==> config.mk <==
export PLATFORM = ihp-sg13g2
export DESIGN_NAME = irq_ctrl
export DESIGN_NICKNAME = d
export VERILOG_FILES = /design/src/rtl/irq_ctrl_pkg.sv /design/src/rtl/irq_ctrl_prio_enc.sv /design/src/rtl/irq_ctrl.sv
export SDC_FILE = /design/constraint.sdc
export NUM_CORES = 1
export LEC_CHECK = 0
export ABC_AREA = 0
export BUFFER_PORTS_ARGS = -buffer_cell sg13g2_buf_4
export CAP_MARGIN = 40
export CORE_ASPECT_RATIO = 1.4
export CORE_UTILIZATION = 45
export DETAILED_ROUTE_END_ITERATION = 10
export PLACE_DENSITY = 0.8
export RECOVER_POWER = 50
export SYNTH_ARGS = -nofsm -noshare
export SYNTH_HDL_FRONTEND = slang
export SYNTH_SLANG_ARGS = --single-unit
==> constraint.sdc <==
create_clock -name CLK_I -period 1.66 [get_ports CLK_I]
set_input_delay 0.332 -clock CLK_I [delete_from_list [all_inputs] [get_ports CLK_I]]
set_output_delay 0.332 -clock CLK_I [all_outputs]
set_load 0.01 [all_outputs]
==> src/rtl/irq_ctrl_pkg.sv <==
// Shared constants for the interrupt controller: register map, CTRL bit layout
// and the source-count ceiling.
package irq_ctrl_pkg;

  localparam logic [1:0] ADDR_CTRL = 2'b00;
  localparam logic [1:0] ADDR_MASK = 2'b01;
  localparam logic [1:0] ADDR_PEND = 2'b10;
  localparam logic [1:0] ADDR_MODE = 2'b11;

  localparam int unsigned GIE_BIT    = 0;
  localparam int unsigned ID_LSB     = 8;
  localparam int unsigned ACTIVE_BIT = 15;
  localparam int unsigned ID_W       = 3;
  localparam int unsigned MAX_SRC    = 8;

endpackage

==> src/rtl/irq_ctrl_prio_enc.sv <==
// Combinational priority encoder: reports the lowest-index set bit of i_act.
module irq_prio_enc
  import irq_ctrl_pkg::*;
#(
  parameter int unsigned NSRC = 6
) (
  input  logic [NSRC-1:0] i_act,
  output logic            o_valid,
  output logic [ID_W-1:0] o_id
);

  always_comb begin
    o_valid = 1'b0;
    o_id    = '0;
    for (int unsigned i = 0; i < NSRC; i++) begin
      if (i_act[i] && !o_valid) begin
        o_valid = 1'b1;
        o_id    = ID_W'(i);
      end
    end
  end

endmodule

==> src/rtl/irq_ctrl.sv <==
// Interrupt controller with pending/mask/mode registers on the peripheral bridge.
// Optional macro IRQ_SYNC_EN adds a 2-flop input synchronizer ahead of edge/level sampling.
module irq_ctrl
  import irq_ctrl_pkg::*;
#(
  parameter int unsigned NSRC = 6
) (
  input  logic            CLK_I,
  input  logic            RST_N_I,
  input  logic [3:2]      ADD_I,
  input  logic            WE_I,
  input  logic [31:0]     DAT_I,
  output logic [31:0]     DAT_O,
  input  logic [NSRC-1:0] IRQ_I,
  output logic            IRQ_O,
  output logic [2:0]      INT_ID_O
);

  logic            r_gie;
  logic [NSRC-1:0] r_mask;
  logic [NSRC-1:0] r_mode;
  logic [NSRC-1:0] r_pend;
  logic [NSRC-1:0] r_irq_d;

  logic [NSRC-1:0] w_src;
  logic [NSRC-1:0] w_rise;
  logic [NSRC-1:0] w_pend_clr;
  logic [NSRC-1:0] w_mode_chg;
  logic [NSRC-1:0] w_pend_nxt;
  logic [NSRC-1:0] w_act;
  logic            w_valid;
  logic [ID_W-1:0] w_id;
  logic [31:0]     w_ctrl;
  logic            w_unused_dat;

`ifdef IRQ_SYNC_EN
  logic [NSRC-1:0] r_sync1;
  logic [NSRC-1:0] r_sync2;

  always_ff @(posedge CLK_I or negedge RST_N_I) begin
    if (!RST_N_I) begin
      r_sync1 <= '0;
      r_sync2 <= '0;
    end else begin
      r_sync1 <= IRQ_I;
      r_sync2 <= r_sync1;
    end
  end

  assign w_src = r_sync2;
`else
  assign w_src = IRQ_I;
`endif

  assign w_rise       = w_src & ~r_irq_d;
  assign w_pend_clr   = (WE_I && ADD_I == ADDR_PEND) ? DAT_I[NSRC-1:0] : '0;
  assign w_mode_chg   = (WE_I && ADD_I == ADDR_MODE) ? (DAT_I[NSRC-1:0] ^ r_mode) : '0;
  assign w_unused_dat = ^DAT_I;

  // Edge sources: a new rising edge beats a same-cycle clear. A MODE flip
  // overrides everything so the source restarts cleanly in its new mode.
  assign w_pend_nxt = ((r_mode & (w_rise | (r_pend & ~w_pend_clr))) |
                       (~r_mode & w_src)) & ~w_mode_chg;

  always_ff @(posedge CLK_I or negedge RST_N_I) begin
    if (!RST_N_I) begin
      r_gie   <= 1'b0;
      r_mask  <= '0;
      r_mode  <= '0;
      r_pend  <= '0;
      r_irq_d <= '0;
    end else begin
      r_pend  <= w_pend_nxt;
      r_irq_d <= w_src;
      if (WE_I) begin
        case (ADD_I)
          ADDR_CTRL: r_gie  <= DAT_I[GIE_BIT];
          ADDR_MASK: r_mask <= DAT_I[NSRC-1:0];
          ADDR_MODE: r_mode <= DAT_I[NSRC-1:0];
          default:   ;
        endcase
      end
    end
  end

  assign w_act = r_pend & r_mask;

  irq_prio_enc #(
    .NSRC (NSRC)
  ) u_prio_enc (
    .i_act   (w_act),
    .o_valid (w_valid),
    .o_id    (w_id)
  );

  assign IRQ_O    = r_gie & w_valid;
  assign INT_ID_O = IRQ_O ? w_id : '0;

  always_comb begin
    w_ctrl                    = '0;
    w_ctrl[GIE_BIT]           = r_gie;
    w_ctrl[ID_LSB +: ID_W]    = INT_ID_O;
    w_ctrl[ACTIVE_BIT]        = IRQ_O;
  end

  always_comb begin
    DAT_O = '0;
    case (ADD_I)
      ADDR_CTRL: DAT_O = w_ctrl;
      ADDR_MASK: DAT_O = 32'(r_mask);
      ADDR_PEND: DAT_O = 32'(r_pend);
      ADDR_MODE: DAT_O = 32'(r_mode);
      default:   DAT_O = '0;
    endcase
  end

endmodule
==> impl_metrics.yaml, run 1 <==
outcome:
  outcome: "finished clean"
layout:
  areaGrowthSynthToFinish_pct: 17.7
  finalNetCount: 252
  utilization: 0.555
  fin_area_mm2: 0.00310
  stdcell_count: 210
  n_antenna_cell: 0
  drive_gt1_frac: 0.167
route:
  routed-via-count: 1141
  drc_errors: 0
  via_per_inst: 5.43
  drt-initial-drc-count: 91
  ant_nets: 0
  wirelength_um: 4900
  drtPass1Iterations: 4
  wire_per_inst_um: 23.3
cts:
  cts_root_buf: "buf_4"
  cts_sinks: 25
  cts_hold_buf: 0
  cts_tree: "done"
  cts_htree_levels: 2
  clkSlewWorstSetupHoldPaths_ns: 0.05
  postCtsResizedCells: 0
  clk_latency_ns: 0.19
  cts_buffer_depth: 2
  cts_setup_buffers: 0
  numCtsBuffers: 5
placed_design:
  hpwl_um: 3990
  gp_congestion: 0.490
  place_ws_ns: 0.347
  placed_area_mm2: 0.00304
  io_buffers: 30
  dp_cells: 202
worst_setup_path:
  critPathMaxStageDelay_ns: 0.15
  critPathSlowestCell: "buf_1"
  critPathRequiredTime_ns: 1.33
  crit_top_cell: "buf_1"
  crit_type: "in2out"
  worstPathCellList: "buf_1 -> buf_1 -> nor2_1 -> nand2_1 -> a21oi_1 -> buf_4"
  end_kind: "primary output"
  start_kind: "input pin"
  crit_fanout: 7
  critPathArrivalTime_ns: 1.06
timing:
  finalHoldViolCount: 0
  period_share: 0.840
  setup_viol: 0
  fin_crit_ns: 1.39
  fin_setup_tns_ns: 0
  fanout_violations: 0
  fmaxAchievable_mhz: 717
  tightest_slew_ns: 0.236
  rsz0062_at_grt: "false"
  slew_violations: 0
  whs_ns: 0.246
  slew_headroom: 0.906
  finClkSkew_ns: 0.00401
  worst_slack_ns: 0.266
floorplanning:
  rows: 23
  dieArea_mm2: 0.0125
  ioPinCount: 79
  start_util: 0.471
  die_w_um: 99.7
  core_mm2: 0.00559
  die_y_um: 126
  num_tap_cells: 0
min_path:
  hold_class: "in2reg"
yosys:
  ys.flop_type: "dfrbpq_1"
  synth_cells: 167
  yosys.area.top_type: "dfrbpq_1"
  yosysUniqueCellTypes: 23
  yosys-top-cells-area: "dfrbpq_1 46%, buf_1 6.1%, inv_1 5.0%"
  synth_top_area_frac: 0.465
  ys_warn_count: 1
  yosysMostFrequentCell: "dfrbpq_1"
  synth.cell_area_mm2: 0.00264
  synth_commonest_cells: "25 x dfrbpq_1, 24 x inv_1, 22 x buf_1"
  yosysSeqAreaShare: 0.465
  avgSynthCellArea_um2: 15.8
  yosys_register_bits: 25
global_routing:
  grt_max_degree: 9
  grt_use_metal3: 0.0888
  busiest_layer: "Metal2"
  grt_pass1_vias: 1268
  grt_remaining_overflow: 0
  grt_util_metal2: 0.151
  grt_use_metal4: 0
  antenna_found_initial: 0
  grt_pass1_wl_um: 7960
  track_usage: 0.0584
power_and_ir_drop:
  ir_drop_uv: 3730
  p_per_area_mw_per_mm2: 491
  leakagePower_nw: 169
  p_total_mw: 1.52
flow_run:
  cap_violations: 0
## placed cells by master (no fill, tap or decap)
cell type	n
nor2_1	9
nor2_2	1
a22oi_1	9
dlygate4sd2_1	4
inv_1	27
o21ai_1	13
mux4_1	1
dfrbpq_1	25
a221oi_1	6
nand3b_1	1
nand2_1	13
a21oi_1	9
a21o_1	6
buf_1	12
mux2_2	5
buf_2	2
nor2b_1	4
nand3_1	1
buf_4	27
mux2_1	7
and2_1	4
tielo	22
and3_1	2
## where the power goes
part / internal (mW) / total [mW] / switching, mW
combinational: 0.165 / 0.303 / 0.139
sequential: 0.917 / 0.975 / 0.0586
clock: 0.117 / 0.246 / 0.129
total: 1.20 / 1.52 / 0.326
## per-layer routing
| layer | share of wire | routed length [um] |
|---|---|---|
| Metal2 | 0.56 | 2760 |
| Metal3 | 0.42 | 2040 |
| Metal4 | 0.020 | 100 |
| Metal5 | 0 | 0 |
## cell type report
class | instances | area [um2]
clock buffers | 5 | 72.6
clock inverters | 3 | 16.3
fillers | 331 | 2490
inverters | 24 | 131
multi-input cells | 91 | 1020
flip-flops and latches | 25 | 1220
tie cells | 22 | 160
repair buffers | 40 | 483
## path summary, 6_finish.rpt
| check | from | to | slack [ns] | depth (start not counted) |
|---|---|---|---|---|
| worst max-delay path | ADD_I[2] | DAT_O[15] | 0.27 | 6 |
| max in group asynchronous | RST_N_I | r_gie$_DFFE_PN0P_ | 0.93 | 2 |
| worst min register to register | r_mode[5]$_DFFE_PN0P_ | r_pend[5]$_DFF_PN0_ | 0.32 | 1 |
| min in group asynchronous | RST_N_I | r_mask[2]$_DFFE_PN0P_ | 0.43 | 1 |
| worst min-delay path | IRQ_I[2] | r_irq_d[2]$_DFF_PN0_ | 0.25 | 1 |
| worst max register to register | r_pend[1]$_DFF_PN0_ | r_pend[1]$_DFF_PN0_ | 0.96 | 3 |
## worst max-delay path: cells and delay by family
kind,cells,cell delay (ns)
buffers and inverters,3,0.39
and+or+nand+nor,2,0.25
AOI/OAI and AO/OA,1,0.09
## state kept, by name (all words and copies together), names as in the netlist
register / flops
r_mask: 6
r_gie: 1
r_pend: 6
r_mode: 6
r_irq_d: 6
## cell families (layout without fill, tap and decap cells)
logic type / after synthesis / count (layout) / synth area share
mux: 13 / 13 / 0.100
other cells: 1 / 22 / 0.00275
simple gates: 35 / 35 / 0.110
compound gates: 43 / 43 / 0.175
flops: 25 / 25 / 0.465
buf+inv: 50 / 72 / 0.147
(Power assumes the default switching activity.)
==> inputs of run 2 (changes only) <==
CORE_UTILIZATION = 43   (was 45)
clock period = 1.25 ns   (was 1.66 ns; I/O delays follow)
==> impl_metrics.yaml, run 2 (synthesized netlist as in run 1, its figures left out) <==
cts:
  clk_latency_ns: 0.20
  cts_tree: "done"
  numCtsBuffers: 5
  cts_hold_buf: 0
  cts_sinks: 25
  clkSlewWorstSetupHoldPaths_ns: 0.04
  cts_htree_levels: 2
  cts_root_buf: "buf_4"
  cts_buffer_depth: 2
floorplanning:
  die_w_um: 101
  ioPinCount: 79
  core_mm2: 0.00597
  num_tap_cells: 0
  start_util: 0.442
  dieArea_mm2: 0.0129
  rows: 24
  die_y_um: 128
global_routing:
  grt_max_degree: 9
  track_usage: 0.0554
  antenna_found_initial: 0
  grt_pass1_vias: 1190
  grt_remaining_overflow: 0
  grt_pass1_wl_um: 7720
timing:
  finClkSkew_ns: 0.00333
  fanout_violations: 0
  period_share: 1.02
  setup_viol: 1
  worst_slack_ns: -0.0196
  rsz0062_at_grt: "true"
  fin_crit_ns: 1.27
  slew_violations: 0
  tightest_slew_ns: 0.332
  fmaxAchievable_mhz: 788
  finalHoldViolCount: 0
  slew_headroom: 0.868
min_path:
  hold_class: "in2reg"
  hold_path_depth: 1
outcome:
  outcome: "complete, but fails checks"
  violations: "negative setup slack"
route:
  drtPass1Iterations: 4
  drt-initial-drc-count: 86
  via_per_inst: 5.48
  wirelength_um: 5020
  routed-via-count: 1172
  ant_nets: 0
  wire_per_inst_um: 23.4
  drc_errors: 0
layout:
  multi_input_area_mm2: 0.00103
  fillers: 344
  seq_area_mm2: 0.00123
  n_antenna_cell: 0
  fin_area_mm2: 0.00321
  stdcell_count: 214
  finalNetCount: 256
  layout_common_cells: "27 x inv_1, 27 x buf_4, 22 x tielo"
  areaGrowthSynthToFinish_pct: 21.6
  drive_gt1_frac: 0.210
power_and_ir_drop:
  leakagePower_nw: 190
  p_per_area_mw_per_mm2: 648
  ir_drop_uv: 4260
worst_setup_path:
  worstPathCellList: "a22oi_1 -> and2_2 -> buf_1 -> a22oi_1 -> nor2_1 -> buf_4"
  crit_type: "reg2out"
  critPathArrivalTime_ns: 1.02
  critPathMaxStageDelay_ns: 0.20
  critPathSlowestCell: "dfrbpq_2"
  crit_top_cell: "a22oi_1"
  reg2reg_depth: 3
  end_kind: "primary output"
  crit_fanout: 4
  start_kind: "flop"
  reg2reg_slack_ns: 0.54
  critPathRequiredTime_ns: 1.00
placed_design:
  dp_cells: 200
  hpwl_um: 3980
  io_buffers: 30
  place_ws_ns: 0.0469
  gp_congestion: 0.531
  placed_area_mm2: 0.00306
flow_run:
  cap_violations: 0
## run 2: what timing repair did
item / 4_1_cts / 5_1_grt
gates resized for setup: 4 / 6
setup buffers: 2 / 4
endpoints found under the setup margin: 2 / 4
gates cloned: 0 / 0
pin swaps: 2 / 3
## run 2: power breakdown
| group | internal [mW] | total, mW | switching, mW |
|---|---|---|---|
| clock | 0.155 | 0.328 | 0.173 |
| sequential | 1.22 | 1.30 | 0.0776 |
| combinational | 0.248 | 0.446 | 0.198 |
## run 2: layer usage
layer   GRT usage  routed length, um  vias up
Metal1          -                  -      636
Metal3     0.0741               1970       20
Metal2      0.160               2950      516
Metal4    0.00158                 91        0
Metal5          0                  0        -
## run 2: through the flow
step | setup TNS (ns) | hold WS, ns | power, mW | util
after CTS | 0 | 0.136 | 2.06 | 0.531
after global routing | -0.231 | 0.164 | 2.16 | 0.537
after global placement | 0 | 0.305 | 1.70 | 0.512
final | -0.0196 | 0.172 | 2.08 | 0.537
after detailed placement | 0 | 0.310 | 1.72 | 0.512
after floorplan | 0 | 0.282 | 1.55 | -
## run 2: critical path, delay by kind of cell (launching register included)
kind | cells | cell delay (ns)
buffers and inverters | 2 | 0.18
AO/OA/AOI/OAI | 2 | 0.22
flip-flops | 1 | 0.20
AND/OR/NAND/NOR | 2 | 0.22
## run 2: worst paths after layout
kind,from,endpoint
max in group asynchronous,RST_N_I,r_pend[4]$_DFF_PN0_
min,IRQ_I[2],r_irq_d[2]$_DFF_PN0_
max,r_pend[2]$_DFF_PN0_,INT_ID_O[0]
min in group asynchronous,RST_N_I,r_mask[2]$_DFFE_PN0P_
min reg2reg,r_mode[1]$_DFFE_PN0P_,r_pend[1]$_DFF_PN0_
max reg2reg,r_pend[5]$_DFF_PN0_,r_pend[5]$_DFF_PN0_
## run 2: area by class of cell
class / count / share of cell area
Tie cell: 22 / 0.0498
Clock inverter: 3 / 0.00509
Clock buffer: 5 / 0.0226
Timing Repair Buffer: 44 / 0.176
Sequential cell: 25 / 0.385
Inverter: 24 / 0.0407
Multi-Input combinational cell: 91 / 0.321
==> inputs of run 3 (changes only) <==
CORE_UTILIZATION = 45   (was 43)
clock period = 1.21 ns   (was 1.25 ns; I/O delays follow)
==> impl_metrics.yaml, run 3 (synthesized netlist as in run 1, its figures left out) <==
outcome:
  outcome: "complete, but fails checks"
  violations: "negative setup slack"
route:
  ant_nets: 0
  routed-via-count: 1154
  drc_errors: 0
  wire_per_inst_um: 22.9
  drt-initial-drc-count: 93
  drtPass1Iterations: 4
  via_per_inst: 5.27
  wirelength_um: 5010
placed_design:
  hpwl_um: 3910
  gp_congestion: 0.487
  io_buffers: 30
  dp_cells: 202
  place_ws_ns: 0.124
layout:
  layout_common_cells: "27 x inv_1, 24 x buf_4, 22 x tielo"
  fillers: 314
  stdcell_count: 219
  n_antenna_cell: 0
  final_common_cell: "inv_1"
  areaGrowthSynthToFinish_pct: 25.5
  utilization: 0.592
  finalNetCount: 261
  drive_gt1_frac: 0.237
min_path:
  hold_path_depth: 3
  hold_class: "in2reg"
  hold_end: "r_mode[3]$_DFFE_PN0P_"
  min_from: "DAT_I[3]"
global_routing:
  antenna_found_initial: 0
  track_usage: 0.0585
  grt_max_degree: 9
  grt_pass1_vias: 1212
  grt_pass1_wl_um: 7690
  grt_remaining_overflow: 0
cts:
  numCtsBuffers: 5
  cts_tree: "done"
  clkSlewWorstSetupHoldPaths_ns: 0.05
  cts_htree_levels: 2
  cts_hold_buf: 0
  clk_latency_ns: 0.20
  cts_buffer_depth: 2
  cts_sinks: 25
  cts_root_buf: "buf_4"
flow_run:
  cap_violations: 0
floorplanning:
  start_util: 0.471
  dieArea_mm2: 0.0125
  die_w_um: 99.7
  die_y_um: 126
  core_mm2: 0.00559
  ioPinCount: 79
  rows: 23
  num_tap_cells: 0
worst_setup_path:
  rr_endpoint: "r_pend[2]$_DFF_PN0_"
  start_kind: "flop"
  worstPathCellList: "a22oi_1 -> and2_2 -> buf_2 -> a22oi_1 -> nor2_1 -> buf_4"
  critPathRequiredTime_ns: 0.97
  crit_fanout: 4
  end_kind: "primary output"
  reg2reg_depth: 4
  rr_startpoint: "r_pend[2]$_DFF_PN0_"
  crit_type: "reg2out"
  critPathArrivalTime_ns: 1.01
  critPathMaxStageDelay_ns: 0.20
  reg2reg_slack_ns: 0.47
  critPathSlowestCell: "dfrbpq_2"
  crit_top_cell: "a22oi_1"
timing:
  fmaxAchievable_mhz: 801
  finClkSkew_ns: 0.00276
  period_share: 1.03
  fanout_violations: 0
  rsz0062_at_grt: "true"
  slew_headroom: 0.907
  finalHoldViolCount: 0
  fin_crit_ns: 1.25
  setup_viol: 4
  slew_violations: 0
  worst_slack_ns: -0.0392
  tightest_slew_ns: 0.233
power_and_ir_drop:
  leakagePower_nw: 162
  p_int_mw: 1.71
  p_per_area_mw_per_mm2: 658
  comb_power_share: 0.230
  sequentialPowerShare: 0.615
  clockPowerShare: 0.155
  switching_share: 0.214
  power_switching_uw: 467
  ir_drop_uv: 7850
[run 3: stage by stage]
step / instance area [um2] / hold WS [ns] / setup TNS (ns) / power [mW]
CTS: 3250 / 0.125 / -0.0963 / 2.15
global placement: 3090 / 0.307 / 0 / 1.76
finish: 3310 / 0.226 / -0.0892 / 2.18
global route: 3310 / 0.216 / -0.612 / 2.29
floorplan: 2790 / 0.274 / 0 / 1.60
detailed placement: 3090 / 0.308 / 0 / 1.77
[run 3: how the worst max path moves through the flow]
stage,from,to,slack [ns],cells past startpoint
6_report,r_mask[0]$_DFFE_PN0P_,INT_ID_O[0],-0.04,6
4_1_cts,r_pend[3]$_DFF_PN0_,DAT_O[8],-0.04,6
5_1_grt,r_mask[0]$_DFFE_PN0P_,INT_ID_O[0],-0.15,6
3_3_place_gp,ADD_I[3],DAT_O[3],0.12,5
2_1_floorplan,r_pend[2]$_DFF_PN0_,DAT_O[10],0.31,4
3_5_place_dp,ADD_I[3],DAT_O[2],0.12,5
[run 3: timing repair]
action,CTS,global route
pin swaps,4,6
setup endpoints to repair,4,8
hold endpoints to repair,0,0
gates resized for setup,6,13
setup buffers,8,3
[run 3: critical path: cells and delay by family (launching register included)]
kind / cells / cell delay [ns]
simple gates: 2 / 0.23
flops: 1 / 0.20
compound gates: 2 / 0.20
buf+inv: 2 / 0.17
[run 3: metal layers]
metal   global-route usage  wire, um  up-vias
Metal5                   0         0        -
Metal4                   0        95        0
Metal3              0.0854      1970       16
Metal1                   -         -      642
Metal2               0.155      2940      496
[run 3: final cells by class]
cell class | count | area, um2 | area share
Tie cell | 22 | 160 | 0.0482
Multi-Input combinational cell | 91 | 1040 | 0.314
Sequential cell | 25 | 1240 | 0.374
Inverter | 24 | 131 | 0.0395
Timing Repair Buffer | 49 | 653 | 0.197
Clock inverter | 3 | 16.3 | 0.00493
Clock buffer | 5 | 72.6 | 0.0219
[run 3: power groups by stage]
stage,sequential [mW],combinational [mW],clock (mW)
after floorplan,1.32,0.275,0
after global placement,1.35,0.418,0
after detailed placement,1.35,0.425,0
after CTS,1.33,0.470,0.348
after global routing,1.35,0.556,0.381
final,1.34,0.502,0.337
